The PDK used here is ASAP7 with modified .lib files: the timing, capacitance and power values were changed, while the .lef, .gds and wire RC files are unchanged. All results below are for the modified .lib, and differ from what the original PDK gives.

==> config.mk <==
export PLATFORM = asap7
export DESIGN_NAME = rr_arbiter4
export DESIGN_NICKNAME = d
export VERILOG_FILES = /design/src/rtl/arb_pkg.sv /design/src/rtl/decoder2to4.sv /design/src/rtl/rr_arbiter4.sv
export SDC_FILE = /design/constraint.sdc
export NUM_CORES = 1
export LEC_CHECK = 0
export ABC_AREA = 1
export BUFFER_PORTS_ARGS = -buffer_cell BUFx2_ASAP7_75t_R
export CAP_MARGIN = 15
export CORE_MARGIN = 1
export CORE_UTILIZATION = 63
export CORNER = TC
export CTS_BUF_LIST = BUFx2_ASAP7_75t_R BUFx4_ASAP7_75t_R BUFx8_ASAP7_75t_R
export CTS_CLUSTER_SIZE = 30
export DETAILED_ROUTE_END_ITERATION = 8
export PLACE_DENSITY = 0.88
export SYNTH_ARGS = -nofsm -noshare
export SYNTH_HDL_FRONTEND = slang
export SYNTH_SLANG_ARGS = --single-unit
export TC_NLDM_LIB_FILES = /design/modified/asap7sc7p5t_AO_RVT_TT_nldm_211120.lib /design/modified/asap7sc7p5t_INVBUF_RVT_TT_nldm_220122.lib /design/modified/asap7sc7p5t_OA_RVT_TT_nldm_211120.lib /design/modified/asap7sc7p5t_SIMPLE_RVT_TT_nldm_211120.lib /design/modified/asap7sc7p5t_SEQ_RVT_TT_nldm_220123.lib
==> constraint.sdc <==
# times in ps, capacitances in fF
create_clock -name clk -period 620 [get_ports clk]
set_input_delay 93 -clock clk [delete_from_list [all_inputs] [get_ports clk]]
set_output_delay 93 -clock clk [all_outputs]
set_load 1 [all_outputs]
==> src/rtl/arb_pkg.sv <==
// Shared definitions for the 4-way round-robin arbiter and its decode path.
package arb_pkg;

  localparam int NUM_REQ = 4;
  localparam int IDX_W   = 2;

  typedef enum logic {
    IDLE  = 1'b0,
    GRANT = 1'b1
  } arb_state_e;

endpackage

==> src/rtl/decoder2to4.sv <==
// Enabled 2-to-4 one-hot decoder; all-zero output when disabled.
module decoder2to4 (
  input  logic [1:0] a,
  input  logic       en,
  output logic [3:0] y
);

  always_comb begin
    y = 4'b0000;
    if (en) y = 4'b0001 << a;
  end

endmodule

==> src/rtl/rr_arbiter4.sv <==
// Round-robin arbiter for 4 requesters with a bounded grant hold time.
// Grant outputs depend only on registered state, so they change one edge after the decision.
module rr_arbiter4
  import arb_pkg::*;
#(
  parameter int HOLD_MAX = 8
) (
  input  logic       clk,
  input  logic       rst_n,
  input  logic       en,
  input  logic [3:0] req,
  output logic [3:0] gnt,
  output logic [1:0] gnt_id,
  output logic       gnt_valid
);

  localparam int CNT_W = $clog2(HOLD_MAX + 1);
  localparam logic [CNT_W-1:0] CNT_MAX = CNT_W'(HOLD_MAX);

  // Returns {found, index}: first set bit scanning p+1, p+2, p+3, p (mod 4).
  function automatic logic [IDX_W:0] rr_search(input logic [NUM_REQ-1:0] r,
                                               input logic [IDX_W-1:0]   p);
    logic [IDX_W:0]   res;
    logic [IDX_W-1:0] idx;
    res = '0;
    for (int i = NUM_REQ; i >= 1; i--) begin
      idx = p + IDX_W'(i);
      if (r[idx]) res = {1'b1, idx};
    end
    return res;
  endfunction

  function automatic logic [CNT_W-1:0] sat_inc(input logic [CNT_W-1:0] c);
    return (c == CNT_MAX) ? c : c + CNT_W'(1);
  endfunction

  arb_state_e         state_p0, state_p1;
  logic [IDX_W-1:0]   ptr_p0, ptr_p1;
  logic [CNT_W-1:0]   cnt_p0, cnt_p1;
  logic [NUM_REQ-1:0] others;
  logic [IDX_W:0]     win_all, win_oth;
  logic               vld_p1;

  // Stage p1: state register; ptr doubles as the current owner while in GRANT.
  always_ff @(posedge clk or negedge rst_n) begin
    if (!rst_n) begin
      state_p1 <= IDLE;
      ptr_p1   <= IDX_W'(NUM_REQ - 1);
      cnt_p1   <= '0;
    end else begin
      state_p1 <= state_p0;
      ptr_p1   <= ptr_p0;
      cnt_p1   <= cnt_p0;
    end
  end

  // Stage p0: next-state decision from the sampled requests.
  always_comb begin
    others   = req & ~(NUM_REQ'(1) << ptr_p1);
    win_all  = rr_search(req, ptr_p1);
    win_oth  = rr_search(others, ptr_p1);
    state_p0 = state_p1;
    ptr_p0   = ptr_p1;
    cnt_p0   = cnt_p1;
    case (state_p1)
      IDLE: begin
        if (en && win_all[IDX_W]) begin
          state_p0 = GRANT;
          ptr_p0   = win_all[IDX_W-1:0];
          cnt_p0   = CNT_W'(1);
        end
      end
      GRANT: begin
        if (!en) begin
          state_p0 = IDLE;
          cnt_p0   = '0;
        end else if (!req[ptr_p1] || (cnt_p1 == CNT_MAX && |others)) begin
          // Handoff excludes the owner, so a timed-out owner waits its turn.
          if (win_oth[IDX_W]) begin
            ptr_p0 = win_oth[IDX_W-1:0];
            cnt_p0 = CNT_W'(1);
          end else begin
            state_p0 = IDLE;
            cnt_p0   = '0;
          end
        end else begin
          cnt_p0 = sat_inc(cnt_p1);
        end
      end
      default: state_p0 = IDLE;
    endcase
  end

  always_comb begin
    vld_p1    = (state_p1 == GRANT);
    gnt_valid = vld_p1;
    gnt_id    = vld_p1 ? ptr_p1 : '0;
  end

  decoder2to4 u_dec (
    .a  (ptr_p1),
    .en (vld_p1),
    .y  (gnt)
  );

endmodule
==> asap7_excerpts/config.mk <==
# From asap7/config.mk (excerpt)
# The design's config.mk overrides what is set with ?=.
export DONT_USE_CELLS          = *x1p*_ASAP7* *xp*_ASAP7*
export DONT_USE_CELLS          += SDF* ICG*
export IO_PLACER_H             ?= M4
export IO_PLACER_V             ?= M5
export MIN_ROUTING_LAYER       ?= M2
export MIN_CLK_ROUTING_LAYER   ?= M4
export MAX_ROUTING_LAYER       ?= M7
==> asap7_excerpts/tech.lef <==
# From asap7/lef/asap7_tech_1x_201209.lef (excerpt)
LAYER M1
  TYPE ROUTING ;
  DIRECTION VERTICAL ;
  PITCH 0.036 ;
  WIDTH 0.018 ;
END M1
LAYER M2
  TYPE ROUTING ;
  DIRECTION HORIZONTAL ;
  WIDTH 0.018 ;
  PITCH 0.045 0.036 ;
END M2
LAYER M3
  TYPE ROUTING ;
  DIRECTION VERTICAL ;
  PITCH 0.036 ;
  WIDTH 0.018 ;
END M3
LAYER M4
  TYPE ROUTING ;
  DIRECTION HORIZONTAL ;
  PITCH 0.048 ;
  WIDTH 0.024 ;
END M4
LAYER M5
  TYPE ROUTING ;
  DIRECTION VERTICAL ;
  PITCH 0.048 ;
  WIDTH 0.024 ;
END M5
LAYER M6
  TYPE ROUTING ;
  DIRECTION HORIZONTAL ;
  PITCH 0.064 ;
  WIDTH 0.032 ;
END M6
LAYER M7
  TYPE ROUTING ;
  DIRECTION VERTICAL ;
  PITCH 0.064 ;
  WIDTH 0.032 ;
  TYPE ROUTING ;
  DIRECTION VERTICAL ;
END M7
# From asap7/lef/asap7sc7p5t_28_R_1x_220121a.lef (excerpt)
SITE asap7sc7p5t
  CLASS CORE ;
  SIZE 0.054 BY 0.270 ;
END asap7sc7p5t
==> asap7_excerpts/setRC.tcl <==
# From asap7/setRC.tcl (excerpt)
# Resistance in kohm and capacitance in fF, per um of wire. Final timing uses extracted values instead.
set_layer_rc -layer M2 -resistance 4.62311E-02 -capacitance 1.84542E-01
set_layer_rc -layer M3 -resistance 3.63251E-02 -capacitance 1.53955E-01
set_layer_rc -layer M4 -resistance 2.03083E-02 -capacitance 1.89434E-01
set_layer_rc -layer M5 -resistance 1.93005E-02 -capacitance 1.71593E-01
set_layer_rc -layer M6 -resistance 1.18619E-02 -capacitance 1.76146E-01
set_layer_rc -layer M7 -resistance 1.25311E-02 -capacitance 1.47030E-01
set_wire_rc -signal -resistance 3.23151E-02 -capacitance 1.73323E-01
set_wire_rc -clock -resistance 5.13971E-02 -capacitance 1.44549E-01
==> asap7_excerpts/modified/cells.lib <==
/* modified .lib: these are not the original PDK's values */
/* An excerpt, not the whole library; the values are the modified ones that the flow read. It holds,
   for a selection of cell families, the type with the most total area after synthesis (run 1). It
   also covers part of the worst setup path after layout (run 1). Some of that path's arcs have
   their delay table, with only the index points near the path's slews and loads. Further tables are
   examples, with their first few index points only. Units and nominal conditions, the same in each
   file, are given once. Everything else is left out. */
/* /design/modified/asap7sc7p5t_AO_RVT_TT_nldm_211120.lib (modified) */
library (asap7sc7p5t_AO_RVT_TT_nldm_211120) {
  delay_model : table_lookup;
  capacitive_load_unit (1,ff);
  leakage_power_unit : "1pW";
  time_unit : "1ps";
  voltage_unit : "1V";
  nom_voltage : 0.7;
  lu_table_template (delay_template_7x7_x1) {
    variable_1 : input_net_transition;
    variable_2 : total_output_net_capacitance;
  }
  cell (AO21x1_ASAP7_75t_R) {
    area : 0.08748;
    leakage_power () {
      value : 61.8798;
    }
    pin (Y) {
      direction : output;
      function : "(A1 * A2) + (B)";
      max_capacitance : 46.08;
      timing () {
        related_pin : "A1";
        timing_sense : positive_unate;
        timing_type : combinational;
        cell_rise (delay_template_7x7_x1) {
          index_1 ("5, 10");
          index_2 ("0.72, 1.44, 2.88");
          values ( \
            "21.7088, 25.9696, 33.7121", \
            "23.1512, 27.41, 35.1454" \
          );
        }
      }
    }
    pin (A1) {
      direction : input;
      capacitance : 0.689471;
      rise_capacitance : 0.689471;
      fall_capacitance : 0.678874;
    }
    pin (A2) {
      direction : input;
      capacitance : 0.706825;
      rise_capacitance : 0.706825;
      fall_capacitance : 0.706316;
    }
    pin (B) {
      direction : input;
      capacitance : 0.707714;
      rise_capacitance : 0.699992;
      fall_capacitance : 0.707714;
    }
  }
}
/* /design/modified/asap7sc7p5t_INVBUF_RVT_TT_nldm_220122.lib (modified) */
library (asap7sc7p5t_INVBUF_RVT_TT_nldm_211120) {
  lu_table_template (delay_template_7x7_x1) {
    variable_1 : input_net_transition;
    variable_2 : total_output_net_capacitance;
  }
  cell (BUFx12f_ASAP7_75t_R) {
    area : 0.26244;
    leakage_power () {
      value : 695.763;
    }
    pin (Y) {
      direction : output;
      function : "A";
      max_capacitance : 368.64;
    }
    pin (A) {
      direction : input;
      capacitance : 3.37375;
      rise_capacitance : 3.37375;
      fall_capacitance : 3.37163;
    }
  }
  cell (BUFx2_ASAP7_75t_R) {
    area : 0.0729;
    pin (Y) {
      direction : output;
      function : "A";
      max_capacitance : 92.16;
      timing () {
        related_pin : "A";
        timing_sense : positive_unate;
        timing_type : combinational;
        cell_fall (delay_template_7x7_x1) {
          index_1 ("5, 10");
          index_2 ("1.44, 2.88");
          values ( \
            "17.5455, 20.4418", \
            "19.1466, 22.0635" \
          );
        }
      }
    }
    pin (A) {
      direction : input;
      capacitance : 0.769362;
      rise_capacitance : 0.769362;
      fall_capacitance : 0.769291;
    }
  }
  cell (INVx1_ASAP7_75t_R) {
    area : 0.04374;
    leakage_power () {
      value : 28.6489;
    }
    pin (Y) {
      direction : output;
      function : "!A";
      max_capacitance : 46.08;
      timing () {
        related_pin : "A";
        timing_sense : negative_unate;
        timing_type : combinational;
        cell_rise (delay_template_7x7_x1) {
          index_1 ("5, 10, 20");
          index_2 ("0.72, 1.44, 2.88");
          values ( \
            "6.83808, 9.74284, 15.4197", \
            "8.61237, 11.4997, 17.1398", \
            "11.4773, 15.1159, 20.953" \
          );
        }
      }
    }
    pin (A) {
      direction : input;
      capacitance : 0.650924;
      rise_capacitance : 0.650924;
      fall_capacitance : 0.650629;
    }
  }
}
/* /design/modified/asap7sc7p5t_OA_RVT_TT_nldm_211120.lib (modified) */
library (asap7sc7p5t_OA_RVT_TT_nldm_211120) {
  lu_table_template (delay_template_7x7_x1) {
    variable_1 : input_net_transition;
    variable_2 : total_output_net_capacitance;
  }
  power_lut_template (power_template_7x7_x1) {
    variable_1 : input_transition_time;
    variable_2 : total_output_net_capacitance;
  }
  cell (OAI21x1_ASAP7_75t_R) {
    area : 0.11664;
    leakage_power () {
      value : 138.684;
    }
    pin (Y) {
      direction : output;
      function : "(!A1 * !A2) + (!B)";
      max_capacitance : 46.08;
      timing () {
        related_pin : "A1";
        timing_sense : negative_unate;
        timing_type : combinational;
        cell_rise (delay_template_7x7_x1) {
          index_1 ("5, 10");
          index_2 ("0.72, 1.44, 2.88");
          values ( \
            "8.78186, 11.2042, 16.0116", \
            "10.0713, 12.518, 17.3557" \
          );
        }
      }
      internal_power () {
        related_pin : "B";
        when : "(!A1 * A2)";
        rise_power (power_template_7x7_x1) {
          index_1 ("5, 10, 20");
          index_2 ("0.72, 1.44, 2.88");
          values ( \
            "0.340016, 0.343668, 0.349536", \
            "0.330112, 0.336726, 0.33913", \
            "0.325808, 0.327741, 0.335366" \
          );
        }
      }
    }
    pin (A1) {
      direction : input;
      capacitance : 1.24589;
      rise_capacitance : 1.24589;
      fall_capacitance : 1.2287;
    }
    pin (A2) {
      direction : input;
      capacitance : 1.0668;
      rise_capacitance : 1.0668;
      fall_capacitance : 1.06671;
    }
    pin (B) {
      direction : input;
      capacitance : 1.40077;
      rise_capacitance : 1.39838;
      fall_capacitance : 1.40077;
    }
  }
}
/* /design/modified/asap7sc7p5t_SIMPLE_RVT_TT_nldm_211120.lib (modified) */
library (asap7sc7p5t_SIMPLE_RVT_TT_nldm_211120) {
  lu_table_template (delay_template_7x7_x1) {
    variable_1 : input_net_transition;
    variable_2 : total_output_net_capacitance;
  }
  power_lut_template (power_template_7x7_x1) {
    variable_1 : input_transition_time;
    variable_2 : total_output_net_capacitance;
  }
  cell (AND2x2_ASAP7_75t_R) {
    area : 0.08748;
    leakage_power () {
      value : 77.8887;
    }
    pin (Y) {
      direction : output;
      function : "(A * B)";
      max_capacitance : 92.16;
      timing () {
        related_pin : "B";
        timing_sense : positive_unate;
        timing_type : combinational;
        cell_fall (delay_template_7x7_x1) {
          index_1 ("20, 40, 80, 160");
          index_2 ("1.44, 2.88");
          values ( \
            "18.7668, 21.1472", \
            "23.7411, 26.2041", \
            "30.7473, 33.3713", \
            "40.5825, 43.5162" \
          );
        }
      }
    }
    pin (A) {
      direction : input;
      capacitance : 0.68149;
      rise_capacitance : 0.68149;
      fall_capacitance : 0.662845;
    }
    pin (B) {
      direction : input;
      capacitance : 0.742114;
      rise_capacitance : 0.741695;
      fall_capacitance : 0.742114;
    }
  }
  cell (NAND2x1_ASAP7_75t_R) {
    area : 0.08748;
    leakage_power () {
      value : 52.9166;
    }
    pin (Y) {
      direction : output;
      function : "(!A) + (!B)";
      max_capacitance : 46.08;
      timing () {
        related_pin : "A";
        timing_sense : negative_unate;
        timing_type : combinational;
        cell_rise (delay_template_7x7_x1) {
          index_1 ("5, 10");
          index_2 ("0.72, 1.44");
          values ( \
            "9.6507, 12.4074", \
            "11.246, 14.0932" \
          );
        }
      }
    }
    pin (A) {
      direction : input;
      capacitance : 1.32685;
      rise_capacitance : 1.32685;
      fall_capacitance : 1.27832;
    }
    pin (B) {
      direction : input;
      capacitance : 1.32704;
      rise_capacitance : 1.32505;
      fall_capacitance : 1.32704;
    }
  }
  cell (NOR2x1_ASAP7_75t_R) {
    area : 0.08748;
    leakage_power () {
      value : 67.2915;
    }
    pin (Y) {
      direction : output;
      function : "(!A * !B)";
      max_capacitance : 46.08;
      timing () {
        related_pin : "A";
        timing_sense : negative_unate;
        timing_type : combinational;
        cell_fall (delay_template_7x7_x1) {
          index_1 ("160, 320");
          index_2 ("0.72, 1.44, 2.88");
          values ( \
            "23.4976, 28.2924, 36.3977", \
            "32.1781, 38.6035, 49.4481" \
          );
        }
      }
      internal_power () {
        related_pin : "B";
        rise_power (power_template_7x7_x1) {
          index_1 ("5, 10, 20");
          index_2 ("0.72, 1.44");
          values ( \
            "0.177903, 0.18139", \
            "0.172263, 0.177628", \
            "0.16839, 0.171249" \
          );
        }
      }
    }
    pin (A) {
      direction : input;
      capacitance : 1.11151;
      rise_capacitance : 1.06975;
      fall_capacitance : 1.11151;
    }
    pin (B) {
      direction : input;
      capacitance : 1.12907;
      rise_capacitance : 1.12907;
      fall_capacitance : 1.12633;
    }
  }
  cell (OR2x2_ASAP7_75t_R) {
    area : 0.08748;
    leakage_power () {
      value : 126.156;
    }
    pin (Y) {
      direction : output;
      function : "(A) + (B)";
      max_capacitance : 92.16;
      timing () {
        related_pin : "A";
        timing_sense : positive_unate;
        timing_type : combinational;
        cell_rise (delay_template_7x7_x1) {
          index_1 ("5, 10, 20");
          index_2 ("1.44, 2.88, 5.76");
          values ( \
            "17.1949, 20.3303, 25.939", \
            "18.8344, 21.9846, 27.596", \
            "21.9639, 25.0734, 30.6825" \
          );
        }
      }
    }
    pin (A) {
      direction : input;
      capacitance : 0.673934;
      rise_capacitance : 0.658959;
      fall_capacitance : 0.673934;
    }
    pin (B) {
      direction : input;
      capacitance : 0.692616;
      rise_capacitance : 0.692616;
      fall_capacitance : 0.691013;
    }
  }
  cell (TIEHIx1_ASAP7_75t_R) {
    area : 0.04374;
    leakage_power () {
      value : 0.596246;
    }
    pin (H) {
      direction : output;
      function : "1";
    }
  }
}
/* /design/modified/asap7sc7p5t_SEQ_RVT_TT_nldm_220123.lib (modified) */
library (asap7sc7p5t_SEQ_RVT_TT_nldm_220123) {
  lu_table_template (delay_template_7x7) {
    variable_1 : input_net_transition;
    variable_2 : total_output_net_capacitance;
  }
  power_lut_template (passive_power_template_7x1) {
    variable_1 : input_transition_time;
  }
  cell (DFFASRHQNx1_ASAP7_75t_R) {
    area : 0.37908;
    leakage_power () {
      value : 190.446;
    }
    pin (QN) {
      direction : output;
      function : "IQN";
      max_capacitance : 46.08;
      timing () {
        related_pin : "CLK";
        timing_sense : non_unate;
        timing_type : rising_edge;
        cell_rise (delay_template_7x7) {
          index_1 ("5, 10, 20, 40");
          index_2 ("5.76, 11.52, 23.04");
          values ( \
            "93.3483, 121.997, 176.281", \
            "95.3893, 124.038, 178.322", \
            "99.3525, 128.025, 182.125", \
            "105.935, 134.579, 188.864" \
          );
        }
      }
    }
    pin (CLK) {
      direction : input;
      capacitance : 0.462899;
      rise_capacitance : 0.462899;
      fall_capacitance : 0.461096;
      internal_power () {
        when : "(!D * !RESETN * !SETN * !QN)";
        rise_power (passive_power_template_7x1) {
          index_1 ("5, 10, 20");
          values ( \
            "0.365809, 0.361828, 0.355142" \
          );
        }
      }
    }
    pin (D) {
      direction : input;
      capacitance : 0.561679;
      rise_capacitance : 0.561679;
      fall_capacitance : 0.558755;
    }
    pin (RESETN) {
      direction : input;
      capacitance : 0.73979;
      rise_capacitance : 0.73979;
      fall_capacitance : 0.737324;
    }
    pin (SETN) {
      direction : input;
      capacitance : 1.07945;
      rise_capacitance : 1.07724;
      fall_capacitance : 1.07945;
    }
    ff (IQN,IQNN) {
      clear : "!SETN";
      clocked_on : "CLK";
      next_state : "!D";
      preset : "!RESETN";
    }
  }
}
The following results are with the modified .lib, not the original.
Word level (Yosys, flattened, before mapping) --
Index checks and enable logic that the tools add are counted. W data, S select, Z words.
Storage, ports and cells: register bits 7, bits of input ports 7, output and inout bits 7, logic and storage cells 72
Operators by class: add/sub/neg operators 4, magnitude comparators 4, equal/unequal tests 8, shift operators 1, multiplexer cells 42, bitwise logic cells 3, reduce and logical (&&, ||, !) cells 7
Operators with widths (number):
- $mux W3 | 8
- $mux W4 | 5
- $bmux W1 S2 | 8
- $mux W1 | 13
- $lt A2 B3 Y1 const B | 4
- $mux W2 | 5
- $pmux W4 S2 | 1
- $reduce_and A6 Y1 | 1
- $ne A5 B2 Y1 const B | 1
- $ne A5 B5 Y1 const B | 1
- $add A2 B2 Y2 const B | 2
- $add A4 B1 Y4 const B | 1
- $and A4 B4 Y4 | 1
- $eq A4 B4 Y1 const B | 1
- $ne A2 B1 Y1 const B | 2
- $ne A2 B2 Y1 const B | 2
- $ne A4 B3 Y1 const B | 1
- $not A4 Y4 | 1
- $pmux W2 S2 | 1
- $reduce_or A4 Y1 | 1
- $shl A1 B2 Y4 const A | 1
- $add A2 B1 Y2 const B | 1
- $logic_and A1 B1 Y1 | 2
- $pmux W1 S2 | 1
- other kinds (4) | 4

Depth between registers and ports, before layout --
Gate-level depths: netlist (run 1).
depth after elaboration 13, depth in mapped cells 12, gate-level depth less buffers 11

By module --
Synthesis (run 1) repeated with hierarchy kept, for this count alone.
Unflattened totals: cell total of the unflattened synthesis 97, area, all modules 11.474 um^2
Modules (own cells, without submodules):
- rr_arbiter4 | times used 1, cells an instance 90, area each 10.731 um^2, sequential area each 2.654 um^2
- decoder2to4 | times used 1, cells an instance 7, area each 0.744 um^2, sequential area each 0.000 um^2

Worst setup path after synthesis (run 1) --
Ideal clock, no wire load.
path kind reg-to-reg, from register ptr_p1[0], to register cnt_p1[3], setup time 24.6 ps, arrival time 246.8 ps, data required time 595.4 ps, setup slack 348.6 ps, cell stages (with the launch flop) 12, path buffers 2, clock period less this slack 271.4 ps, path through DFFASRHQNx1 -> BUFx6f -> BUFx12f -> NOR2x2 -> OAI21x1 -> NAND2x1 -> NOR2x1 -> OAI21x1 -> NOR3x1 -> NOR2x2 -> INVx1 -> OAI21x1
On the way: longest elaborated chain between the ends 9, elaborated cells on any way between the ends 29, classes of those cells 3 x add/sub; 2 x eq/ne; 1 x shift; 15 x mux; 2 x bitwise; 6 x reduce/logical
RTL lines:
- start, declared | line rr_arbiter4.sv:38 | logic [IDX_W-1:0] ptr_p0, ptr_p1;
- start signal, assigned | line rr_arbiter4.sv:48 | ptr_p1 <= IDX_W'(NUM_REQ - 1);
- start signal, assigned | line rr_arbiter4.sv:52 | ptr_p1 <= ptr_p0;
- $add A2 B2 Y2 (tied with other cells) | line rr_arbiter4.sv:27 | idx = p + IDX_W'(i);
- $bmux W1 S2 (tied with other cells) | line rr_arbiter4.sv:28 | if (r[idx]) res = {1'b1, idx};
- $mux W1 (not written as such) (tied with other cells) | line rr_arbiter4.sv:28
- $mux W3 / $reduce_or A4 Y1 (equally long branches) | line rr_arbiter4.sv:28, rr_arbiter4.sv:77
- $mux W3 / $logic_and A1 B1 Y1 (equally long branches) | line rr_arbiter4.sv:28, rr_arbiter4.sv:77
- $mux W3 / $logic_or A1 B1 Y1 (equally long branches) | line rr_arbiter4.sv:28, rr_arbiter4.sv:77
- $logic_and A1 B1 Y1 / $mux W4 (equally long branches) | line rr_arbiter4.sv:67, rr_arbiter4.sv:77
- $ne A2 B2 Y1 (no source line) / $mux W4 (equally long branches)
- $reduce_and A2 Y1 (no source line) / $pmux W4 S2 (equally long branches)
- end signal, assigned | line rr_arbiter4.sv:53 | cnt_p1 <= cnt_p0;
- end, declared | line rr_arbiter4.sv:39 | logic [CNT_W-1:0] cnt_p0, cnt_p1;
Several ways; a longest one is shown, not always the timed one. The select of a mux whose other input is x is not followed. A chain may end at the register's enable or synchronous reset.

Worst setup path after layout (run 1) --
from register ptr_p1[0], to output port gnt[3]
On the way: longest elaborated chain between the ends 2
RTL lines:
- $shl A1 B2 Y4 | line decoder2to4.sv:10 | if (en) y = 4'b0001 << a;
- $mux W4 | line decoder2to4.sv:10
- end, declared | line rr_arbiter4.sv:12 | output logic [3:0] gnt,
Every way passes these cells.

Cells and area after synthesis (run 1), for the excerpt's cell types --
Instances and area:
- NOR2x1 | number 35, total area 3.062 um^2
- DFFASRHQNx1 | number 7, total area 2.654 um^2
- OAI21x1 | number 13, total area 1.516 um^2
- AND2x2 | number 12, total area 1.050 um^2
- INVx1 | number 18, total area 0.787 um^2
- NAND2x1 | number 8, total area 0.700 um^2
- BUFx12f | number 1, total area 0.262 um^2
- AO21x1 | number 2, total area 0.175 um^2
- BUFx2 | number 2, total area 0.146 um^2
- OR2x2 | number 1, total area 0.087 um^2
- TIEHIx1 | number 1, total area 0.044 um^2
- other types (9) | number 19, total area 2.304 um^2
- total | number 119, total area 12.787 um^2

Slew, load and delay along the final worst setup path (run 1) --
With extracted wires. A load is pins plus wire; the timer also models wire resistance, so a delay can differ from the table's value at that load.
Start of the path: path kind reg-to-output, clock arrival at the launching flip-flop 36.2 ps
Arcs:
- DFFASRHQNx1 | arc CLK->QN, transitions rise->rise, input wire delay 0.0 ps, input slew 14.1 ps, load 20.49 fF, cell delay 165.8 ps, output arrival 201.9 ps
- NOR2x1 | arc A->Y, transitions rise->fall, input wire delay 4.8 ps, input slew 233.8 ps, load 2.64 fF, cell delay 40.8 ps, output arrival 247.6 ps
- AND2x2 | arc B->Y, transitions fall->fall, input wire delay 0.1 ps, input slew 44.9 ps, load 0.90 fF, cell delay 23.6 ps, output arrival 271.3 ps
- BUFx2 | arc A->Y, transitions fall->fall, input wire delay 0.1 ps, input slew 8.3 ps, load 1.22 fF, cell delay 18.1 ps, output arrival 289.5 ps
End of the path: arrival time 289.7 ps, data required time 527.0 ps, setup slack 237.3 ps

The following results are with the modified .lib, not the original.
==> results of run 1 <==
[worst max-delay path by stage]
| stage | to | slack (ps) | from | depth (start not counted) |
|---|---|---|---|---|
| 2_1_floorplan | cnt_p1[3]$_DFFE_PN0P_ | 349 | ptr_p1[0]$_DFFE_PN1P_ | 11 |
| 3_3_place_gp | cnt_p1[2]$_DFFE_PN0P_ | 252 | ptr_p1[0]$_DFFE_PN1P_ | 10 |
| 3_5_place_dp | cnt_p1[2]$_DFFE_PN0P_ | 246 | ptr_p1[0]$_DFFE_PN1P_ | 10 |
| 4_1_cts | gnt[1] | 238 | ptr_p1[0]$_DFFE_PN1P_ | 3 |
| 5_1_grt | cnt_p1[2]$_DFFE_PN0P_ | 228 | ptr_p1[0]$_DFFE_PN1P_ | 10 |
| 6_report | gnt[3] | 237 | ptr_p1[0]$_DFFE_PN1P_ | 3 |
[per-stage QoR]
step	utilization (%)	hold WS [ps]
3_3_place_gp	75.2	72.9
5_1_grt	76.5	43.4
2_1_floorplan	-	61.5
3_5_place_dp	75.2	73.3
4_1_cts	76.5	45.0
6_report	76.5	45.3
[state kept, by name (all words and copies together) (netlist names)]
| signal | cells |
|---|---|
| ptr_p1 | 2 |
| gnt_valid | 1 |
| cnt_p1 | 4 |
[cell usage in the layout (no fill, tap or decap), drive strengths merged]
cell	netlist	routed
BUF	4	16
DFFASRHQN	7	7
OA21	1	1
AND2	13	13
INV	20	21
AND3	4	4
OR2	1	1
OAI21	13	13
OR3	1	1
NOR2	38	38
NOR3	5	5
NAND2	8	8
AOI21	1	1
TIEHI	1	7
AO21	2	2
[worst max-delay path, cell delays in order, from the launching register on]
cell and delay, ps:
DFFASRHQNx1 166, NOR2x1 41, AND2x2 24, BUFx2 18
[cell type report]
cell class	count	area, um2
multi-input combinational	87	8.63
fill	113	4.49
sequential	7	2.65
timing repair buffer	13	0.948
tap	32	0.933
inverter	20	0.904
tie	7	0.306
clock buffer	3	0.219
clock inverter	1	0.0437
[per-layer routing]
layer	vias up	part of all wire (%)
M1	389	-
M2	471	39
M3	62	45
M4	4	14
M5	0	0.52
M6	0	0
M7	-	0
[where the power goes]
group / leakage, uW / internal, uW / switching, uW
clock network: 0.000188 / 5.56 / 5.08
logic: 0.00616 / 35.7 / 62.3
registers: 0.000757 / 23.3 / 15.5
[kinds of logic (layout without fill, tap and decap cells)]
| group | after synthesis | count (layout) | synth area share [%] |
|---|---|---|---|
| DFF | 7 | 7 | 20.8 |
| other | 1 | 7 | 0.342 |
| buffers and inverters | 24 | 37 | 11.4 |
| and+or+nand+nor | 70 | 70 | 52.6 |
| AOI/OAI and AO/OA | 17 | 17 | 14.9 |
==> flow_metrics.py, run 1 <==
metrics = {
    "status": {
        "run_status": "complete, no violations",
    },
    "clocking": {
        "clk_pin_slew_worst_paths_ps": 14,
        "clkSinkCount": 7,
        "cts_resized": 0,
        "clock_latency_ps": 36,
        "cts_tree": "built",
        "cts.repair_timing.setup_buffer_count": 0,
        "tritoncts.num_buffers": 3,
        "cts.path.max_buffers": 2,
        "cts_hold_buffers": 0,
        "cts_root_buf": "BUFx2",
        "htreeDepth": 1,
    },
    "die": {
        "core_area_um2": 19.1,
        "die_area_um2": 42.3,
        "floorplan.io_pins": 14,
        "initial_utilization_pct": 66.8,
        "placementRows": 16,
        "die_height_um": 6.51,
        "dieWidth_um": 6.51,
    },
    "final_layout": {
        "stdcell_count": 170,
        "num_antenna_cells": 0,
        "flow.area_growth_from_synthesis_pct": 14.5,
        "post_route_cells_drive_above_1_share_pct": 26.1,
        "nets": 146,
        "final_cell_area_um2": 14.6,
    },
    "placement": {
        "post-place-ws_ps": 246,
        "numPlacedInstances": 166,
        "placed_cell_area_um2": 14.4,
        "gpl.final_weighted_congestion": 0.485,
        "place.detailed.hpwl_um": 170,
        "port_buffers": 13,
    },
    "worst_setup_path": {
        "critical_path_arrival_ps": 290,
        "reg2reg_path_depth": 10,
        "criticalPathCategory": "register to output port",
        "r2r-start": "ptr_p1[0]$_DFFE_PN1P_",
        "critical_path.max_fanout": 18,
        "timing.critical_path.required_ps": 527,
        "crit_path_start_kind": "register",
        "crit_path_end_kind": "output port",
        "rr_endpoint": "cnt_p1[2]$_DFFE_PN0P_",
        "timing.reg2reg.setup_slack_ps": 242,
    },
    "detailed_routing": {
        "route.final.wire_length_um": 191,
        "routed-via-count": 926,
        "m3WireLength_um": 86,
        "routed_wirelength_normalized_by_instance_count_um": 1.12,
        "routed_length_on_m2_um": 75,
        "initialDrtViolationCount": 13,
        "routed_via_density": 5.45,
        "drt-pass1-iter-count": 2,
        "route.antenna.remaining_nets": 0,
        "drcViolationCount": 0,
        "dr_wl_m4_um": 27,
    },
    "global_routing": {
        "globalRoute.busiestLayer": "M2",
        "global_route.usage.total_pct": 6.01,
        "m4_usage_grt_pct": 2.30,
        "grt_first_pass_wirelength_um": 336,
        "grt_util_m2_pct": 14.8,
        "grt_use_m3_pct": 11.4,
        "global_route.overflow_total": 0,
        "grt_pass1_vias": 849,
        "grt_max_degree": 19,
    },
    "yosys": {
        "syn_area_per_cell_um2": 0.107,
        "ys_dominant_reg_cell": "DFFASRHQNx1",
        "yosys_register_bits": 7,
        "syn-cell-area_um2": 12.8,
        "async_reset_ff_share_pct": 100,
        "synthDominantCellAreaShare_pct": 23.9,
        "synthesis.instances": 119,
        "seq_area_frac_synth_pct": 20.8,
        "ys_types": 20,
        "synthDominantAreaCellType": "NOR2x1",
        "ys_warn_count": 1,
        "synth_commonest_cells": "NOR2x1 (35), INVx1 (18), OAI21x1 (13), AND2x2 (12), NAND2x1 (8)",
        "synth_most_common_cell": "NOR2x1",
        "ranking_of_synthesized_cells_by_area": "NOR2x1 (24%), DFFASRHQNx1 (21%), OAI21x1 (12%), AND2x2 (8.2%), NOR3x1 (6.3%)",
    },
    "sta": {
        "max_clock_freq_mhz": 2610,
        "worst-slew-pin-transition_ps": 234,
        "slew_headroom_pct": 26.9,
        "report.final.slew_viol_count": 0,
        "setup_ws_ps": 237,
        "hold_vio_cnt_final": 0,
        "setup_viol_count_final": 0,
        "rsz_0062_raised_after_global_routing": "no",
        "finalSetupTns_ps": 0,
        "skew_ps": 1.95,
        "min_period_ps": 383,
        "finalCritPeriodShare_pct": 61.7,
    },
    "run": {
        "max_cap_violations": 0,
    },
    "pwr": {
        "leakagePower_uw": 0.00710,
        "vdd.ir_drop.worst_mv": 3.25,
        "pwr_density_cell_mw_per_mm2": 10100,
        "total_power_uw": 147,
    },
    "min_path": {
        "hold_class": "input pin to async pin",
    },
}
Note: power is estimated with default switching activity, not from simulation.
==> run 2, diff against run 1 <==
- ABC_AREA: 1 -> 0
- CORE_UTILIZATION: 63 -> 57
- PLACE_DENSITY: 0.88 -> 0.82
- clock period: 620 -> 370 ps (I/O delays scaled with it)
The following results are with the modified .lib, not the original.
==> run 2 against run 1 <==
Effect of this change:
- sequential cell count unchanged
- setup slack lost 230 ps
- sequential power grew 15%
- clock skew increased by 0.57 ps
- sequential share of layout area is 2.6 points higher
- final area decreased by 13%
==> flow_metrics.py, run 2 <==
metrics = {
    "yosys": {
        "synth_most_common_cell": "INVx1",
        "synth_commonest_cells": "INVx1 (11), AO21x1 (8), DFFASRHQNx1 (7), NOR2x1 (6)",
        "synth-compound-area-share_pct": 32.9,
        "ranking_of_synthesized_cells_by_area": "DFFASRHQNx1 (26%), AO21x1 (6.8%), OA211x2 (5.7%), NOR2x1 (5.1%), INVx1 (4.7%)",
        "synthDominantCellAreaShare_pct": 25.9,
        "seq_area_frac_synth_pct": 25.9,
        "synthesis.instances": 88,
        "syn-cell-area_um2": 10.3,
        "synthDominantAreaCellType": "DFFASRHQNx1",
        "xor_xnor_share_of_the_synthesized_area_pct": 1.56,
        "largest_family_of_logic_cells_by_synthesized_area": "compound AO/OA/AOI/OAI gates",
        "ys_dominant_reg_cell": "DFFASRHQNx1",
        "async_reset_ff_share_pct": 100,
        "synthSimpleGateAreaFrac_pct": 27.6,
        "syn_area_per_cell_um2": 0.116,
        "yosys.area_share.adder_pct": 0,
        "ys_types": 29,
        "yosys_register_bits": 7,
        "ys_warn_count": 1,
    },
    "worst_setup_path": {
        "crit_path_start_kind": "register",
        "rr_endpoint": "ptr_p1[0]$_DFFE_PN1P_",
        "critical_path_arrival_ps": 380,
        "r2r-start": "ptr_p1[1]$_DFFE_PN1P_",
        "critical_path.max_fanout": 15,
        "reg2reg_path_depth": 10,
        "criticalPathCategory": "register to register",
        "crit_path_end_kind": "register",
        "timing.reg2reg.setup_slack_ps": 9,
        "timing.critical_path.required_ps": 389,
    },
    "global_routing": {
        "global_route.overflow_total": 0,
        "grt_first_pass_wirelength_um": 334,
        "grt_pass1_vias": 822,
        "grt_max_degree": 17,
        "global_route.usage.total_pct": 6.95,
    },
    "clocking": {
        "cts_tree": "built",
        "cts.repair_timing.setup_buffer_count": 0,
        "htreeDepth": 1,
        "cts.path.max_buffers": 2,
        "clkSinkCount": 7,
        "clk_pin_slew_worst_paths_ps": 15,
        "tritoncts.num_buffers": 3,
        "clock_latency_ps": 37,
        "cts_hold_buffers": 0,
        "cts_root_buf": "BUFx2",
        "cts_resized": 0,
    },
    "sta": {
        "hold_vio_cnt_final": 0,
        "rsz_0062_raised_after_global_routing": "yes",
        "min_period_ps": 361,
        "slew_headroom_pct": 80.8,
        "finalHoldWorstSlack_ps": 5.96,
        "max_clock_freq_mhz": 2770,
        "report.final.slew_viol_count": 0,
        "setup_viol_count_final": 0,
        "setup_ws_ps": 8.56,
        "skew_ps": 2.52,
        "worst-slew-pin-transition_ps": 61.3,
        "finalCritPeriodShare_pct": 97.7,
    },
    "die": {
        "placementRows": 15,
        "initial_utilization_pct": 60.1,
        "floorplan.io_pins": 14,
        "die_area_um2": 38.9,
        "die_height_um": 6.24,
        "core_area_um2": 17.1,
        "dieWidth_um": 6.24,
    },
    "pwr": {
        "vdd.ir_drop.worst_mv": 5.17,
        "leakagePower_uw": 0.00649,
        "total_power_uw": 187,
        "pwr_density_cell_mw_per_mm2": 14600,
    },
    "detailed_routing": {
        "routed_wirelength_normalized_by_instance_count_um": 1.36,
        "routed-via-count": 912,
        "drcViolationCount": 0,
        "initialDrtViolationCount": 12,
        "routed_length_on_m2_um": 62,
        "route.final.wire_length_um": 195,
        "dr_wl_m4_um": 23,
        "m3WireLength_um": 101,
        "route.antenna.remaining_nets": 0,
        "drt-pass1-iter-count": 2,
        "routed_via_density": 6.38,
    },
    "final_layout": {
        "nets": 121,
        "most_frequent_cells_in_the_layout": "BUFx2 (16), INVx1 (12), AO21x1 (8), DFFASRHQNx1 (7), TIEHIx1 (7)",
        "stdcell_count": 143,
        "post_route_cells_drive_above_1_share_pct": 41.6,
        "num_antenna_cells": 0,
        "number_of_flip_flops_in_the_largest_register": 4,
        "largest_register": "cnt_p1",
        "fin_util_pct": 74.9,
        "flow.area_growth_from_synthesis_pct": 24.6,
        "layout.cells.most_common": "BUFx2",
    },
    "min_path": {
        "hold_class": "input pin to async pin",
    },
    "placement": {
        "post-place-ws_ps": 10.0,
        "numPlacedInstances": 137,
        "port_buffers": 13,
        "gpl.final_weighted_congestion": 0.475,
        "place.detailed.hpwl_um": 151,
    },
    "status": {
        "run_status": "complete, no violations",
    },
    "run": {
        "max_cap_violations": 0,
    },
}
## run 2: cell count changes after synthesis, moves of 3 or more
cell | previous run | this run
AND2x2 | 12 | 5
AO21x1 | 2 | 8
AO21x2 | 0 | 3
AO32x1 | 0 | 3
INVx1 | 18 | 11
NAND2x1 | 8 | 4
NOR2x1 | 35 | 6
NOR3x1 | 5 | 0
OA211x2 | 0 | 5
OAI21x1 | 13 | 0
## run 2: through the flow
stage | setup TNS [ps] | instance area, um2
floorplan | 0 | 10.5
global placement | 0 | 12.3
detailed placement | 0 | 12.3
CTS | 0 | 12.6
global route | -0.185 | 12.8
finish | 0 | 12.8
## run 2: critical path: stages, from the launching register on
cell	delay, ps
DFFASRHQNx1	75
BUFx6f	31
OR4x1	42
INVx2	11
AOI22x1	24
NAND2x2	23
AO21x2	38
INVx3	11
OA211x2	39
AOI21x1	18
AO21x2	25
## run 2: per-layer routing
layer	up-vias	global-route usage [%]	part of all wire (%)
M1	352	-	-
M2	482	14.7	32
M3	68	14.6	52
M4	10	1.74	12
M5	0	2.85	3.6
M6	0	0	0
M7	-	0	0
## run 2: area by class of cell
class	instances	area, um2
clock buffers	3	0.219
tie cells	7	0.306
clock inverters	1	0.0437
repair buffers	19	1.59
flip-flops and latches	7	2.65
well taps	30	0.875
fillers	101	4.29
multi-input cells	61	6.36
inverters	15	0.729
## run 2: how the worst max path moves through the flow
stage                          startpoint               endpoint  slack, ps
finish              ptr_p1[1]$_DFFE_PN1P_  ptr_p1[0]$_DFFE_PN1P_          9
global route        ptr_p1[1]$_DFFE_PN1P_  ptr_p1[0]$_DFFE_PN1P_       -0.2
CTS                 ptr_p1[1]$_DFFE_PN1P_  ptr_p1[0]$_DFFE_PN1P_          8
detailed placement  ptr_p1[1]$_DFFE_PN1P_  ptr_p1[0]$_DFFE_PN1P_         10
global placement    ptr_p1[1]$_DFFE_PN1P_  ptr_p1[0]$_DFFE_PN1P_         13
floorplan           ptr_p1[1]$_DFFE_PN1P_  ptr_p1[0]$_DFFE_PN1P_         14
## run 2: logic make-up after synthesis
| logic type | after synthesis |
|---|---|
| AOI/OAI and AO/OA | 30 |
| xor gates and xnor gates | 1 |
| buffers and inverters | 19 |
| DFF | 7 |
| other | 1 |
| and+or+nand+nor | 30 |
## run 2: power by group
group          total [uW]  switching (uW)  internal, uW
combinational         124            65.4          58.6
sequential           44.7            7.87          36.8
clock                18.2            8.85          9.33
total                 187            82.1           105
==> run 3, diff against run 2 <==
- CTS_BUF_LIST: BUFx2_ASAP7_75t_R BUFx4_ASAP7_75t_R BUFx8_ASAP7_75t_R -> BUFx4_ASAP7_75t_R BUFx8_ASAP7_75t_R
The following results are with the modified .lib, not the original.
==> run 3 against run 2 <==
Effect of this change:
- sequential share of layout area increased by 0.14 points
- critical path type unchanged
- sequential cell count unchanged
- via count decreased by 4.7%
- critical endpoint unchanged
- non-clock buffer count decreased by 2
- sequential power about the same
- highest routed layer unchanged
- largest cell class unchanged
- global-route usage about the same
==> flow_metrics.py, run 3 (same netlist as run 2, synthesis figures left out) <==
metrics = {
    "status": {
        "run_status": "complete, no violations",
    },
    "die": {
        "core_area_um2": 17.1,
        "die_height_um": 6.24,
        "initial_utilization_pct": 60.1,
        "placementRows": 15,
        "floorplan.io_pins": 14,
        "dieWidth_um": 6.24,
        "die_area_um2": 38.9,
    },
    "detailed_routing": {
        "dr_wl_m4_um": 18,
        "routed-via-count": 869,
        "routed_length_on_m2_um": 68,
        "drt-pass1-iter-count": 2,
        "routed_via_density": 6.16,
        "drcViolationCount": 0,
        "route.final.wire_length_um": 193,
        "route.antenna.remaining_nets": 0,
        "m3WireLength_um": 98,
        "initialDrtViolationCount": 24,
        "top_layer": "M5",
        "routed_wirelength_normalized_by_instance_count_um": 1.37,
    },
    "pwr": {
        "leakagePower_uw": 0.00643,
        "pwr_density_cell_mw_per_mm2": 14900,
        "vdd.ir_drop.worst_mv": 4.98,
    },
    "sta": {
        "worst-slew-pin-transition_ps": 63.6,
        "finalSetupTns_ps": 0,
        "report.final.slew_viol_count": 0,
        "rsz_0062_raised_after_global_routing": "no",
        "setup_viol_count_final": 0,
        "min_period_ps": 362,
        "slew_headroom_pct": 80.1,
        "hold_vio_cnt_final": 0,
        "finalCritPeriodShare_pct": 97.7,
        "max_clock_freq_mhz": 2770,
        "skew_ps": 1.22,
    },
    "run": {
        "max_cap_violations": 0,
    },
    "clocking": {
        "tritoncts.num_buffers": 3,
        "cts_root_buf": "BUFx4",
        "cts.path.max_buffers": 2,
        "htreeDepth": 1,
        "cts_hold_buffers": 0,
        "cts.repair_timing.setup_buffer_count": 0,
        "clock_latency_ps": 44,
        "cts_tree": "built",
        "clk_pin_slew_worst_paths_ps": 12,
        "clkSinkCount": 7,
        "cts_resized": 0,
    },
    "final_layout": {
        "nets": 119,
        "largest_register": "cnt_p1",
        "stdcell_count": 141,
        "flow.area_growth_from_synthesis_pct": 23.8,
        "filler_cell_count": 97,
        "most_frequent_cells_in_the_layout": "BUFx2 (13), INVx1 (12), AO21x1 (8), DFFASRHQNx1 (7), TIEHIx1 (7)",
        "multi_input_area_um2": 6.36,
        "num_antenna_cells": 0,
        "final-seq-area_um2": 2.65,
        "number_of_flip_flops_in_the_largest_register": 4,
        "post_route_cells_drive_above_1_share_pct": 40.5,
        "layout.cells.most_common": "BUFx2",
    },
    "worst_setup_path": {
        "critical_path.max_stage_delay_ps": 74,
        "worstPathBufferInverterCount": 3,
        "path_cells": "BUFx6f -> OR4x1 -> INVx2 -> AOI22x1 -> NAND2x2 -> AO21x2 -> INVx3 -> OA211x2 -> AOI21x1 -> AO21x2",
        "timing.reg2reg.setup_slack_ps": 8,
        "critical_path.max_fanout": 16,
        "r2r-start": "ptr_p1[1]$_DFFE_PN1P_",
        "timing.critical_path.mode_cell": "AO21x2",
        "crit_path_end_kind": "register",
        "timing.critical_path.to": "ptr_p1[0]$_DFFE_PN1P_",
        "worst-path-stages": 10,
        "timing.critical_path.required_ps": 395,
        "reg2reg_path_depth": 10,
        "critical_path_arrival_ps": 387,
        "crit_family": "compound AO/OA/AOI/OAI gates",
        "rr_endpoint": "ptr_p1[0]$_DFFE_PN1P_",
        "criticalPathCategory": "register to register",
        "crit_path_start_kind": "register",
        "critPathSlowestCell": "DFFASRHQNx1",
        "timing.critical_path.from": "ptr_p1[1]$_DFFE_PN1P_",
    },
    "placement": {
        "gpl.final_weighted_congestion": 0.475,
        "place.detailed.hpwl_um": 151,
        "numPlacedInstances": 137,
        "port_buffers": 13,
    },
    "global_routing": {
        "grt_pass1_vias": 814,
        "global_route.usage.total_pct": 6.98,
        "global_route.overflow_total": 0,
        "grt_first_pass_wirelength_um": 338,
        "grt_max_degree": 17,
    },
    "min_path": {
        "hold_class": "input pin to async pin",
    },
}
## run 3: report_power, final
part | switching, uW | total [uW] | leakage [uW] | internal (uW)
registers | 8.00 | 44.9 | 0.000747 | 36.9
clock network | 9.27 | 25.1 | 0.000319 | 15.9
logic | 64.0 | 119 | 0.00537 | 54.8
## run 3: how the worst min path moves through the flow
stage	cells past startpoint	slack, ps	start	end
floorplan	0	24	rst_n	ptr_p1[0]$_DFFE_PN1P_
global placement	1	49	rst_n	cnt_p1[3]$_DFFE_PN0P_
detailed placement	1	49	rst_n	gnt_valid$_DFF_PN0_
CTS	1	0.9	rst_n	cnt_p1[0]$_DFFE_PN0P_
global route	1	0.3	rst_n	cnt_p1[0]$_DFFE_PN0P_
finish	1	0.6	rst_n	cnt_p1[0]$_DFFE_PN0P_
## run 3: metal layers
layer / global-route usage (%) / vias up
M2: 15.4 / 466
M6: 0 / 0
M5: 2.85 / 0
M1: - / 348
M4: 1.74 / 10
M3: 14.2 / 45
M7: 0 / -
## run 3: metrics by stage
stage	total power (uW)	cell area [um2]	setup WS (ps)	util [%]	hold slack (ps)
6_report	189	12.7	8.41	74.4	0.592
5_1_grt	195	12.7	0.550	74.4	0.265
4_1_cts	188	12.7	8.85	74.4	0.932
3_5_place_dp	163	12.3	10.0	72.3	48.8
3_3_place_gp	162	12.3	12.9	72.3	48.9
2_1_floorplan	146	10.5	14.2	-	24.0
## run 3: layout make-up
type / count / area share, %
clock inverters: 1 / 0.345
well taps: 30 / 6.90
multi-input cells: 61 / 50.1
clock buffers: 3 / 2.41
flip-flops and latches: 7 / 20.9
repair buffers: 17 / 11.1
inverters: 15 / 5.75
tie cells: 7 / 2.41
## run 3: worst reg2reg max path, stage delays in order, from the launching register on
cell and delay, ps:
DFFASRHQNx1 74, BUFx6f 32, OR4x1 46, INVx2 11
AOI22x1 24, NAND2x2 23, AO21x2 39, INVx3 11
OA211x2 39, AOI21x1 18, AO21x2 25
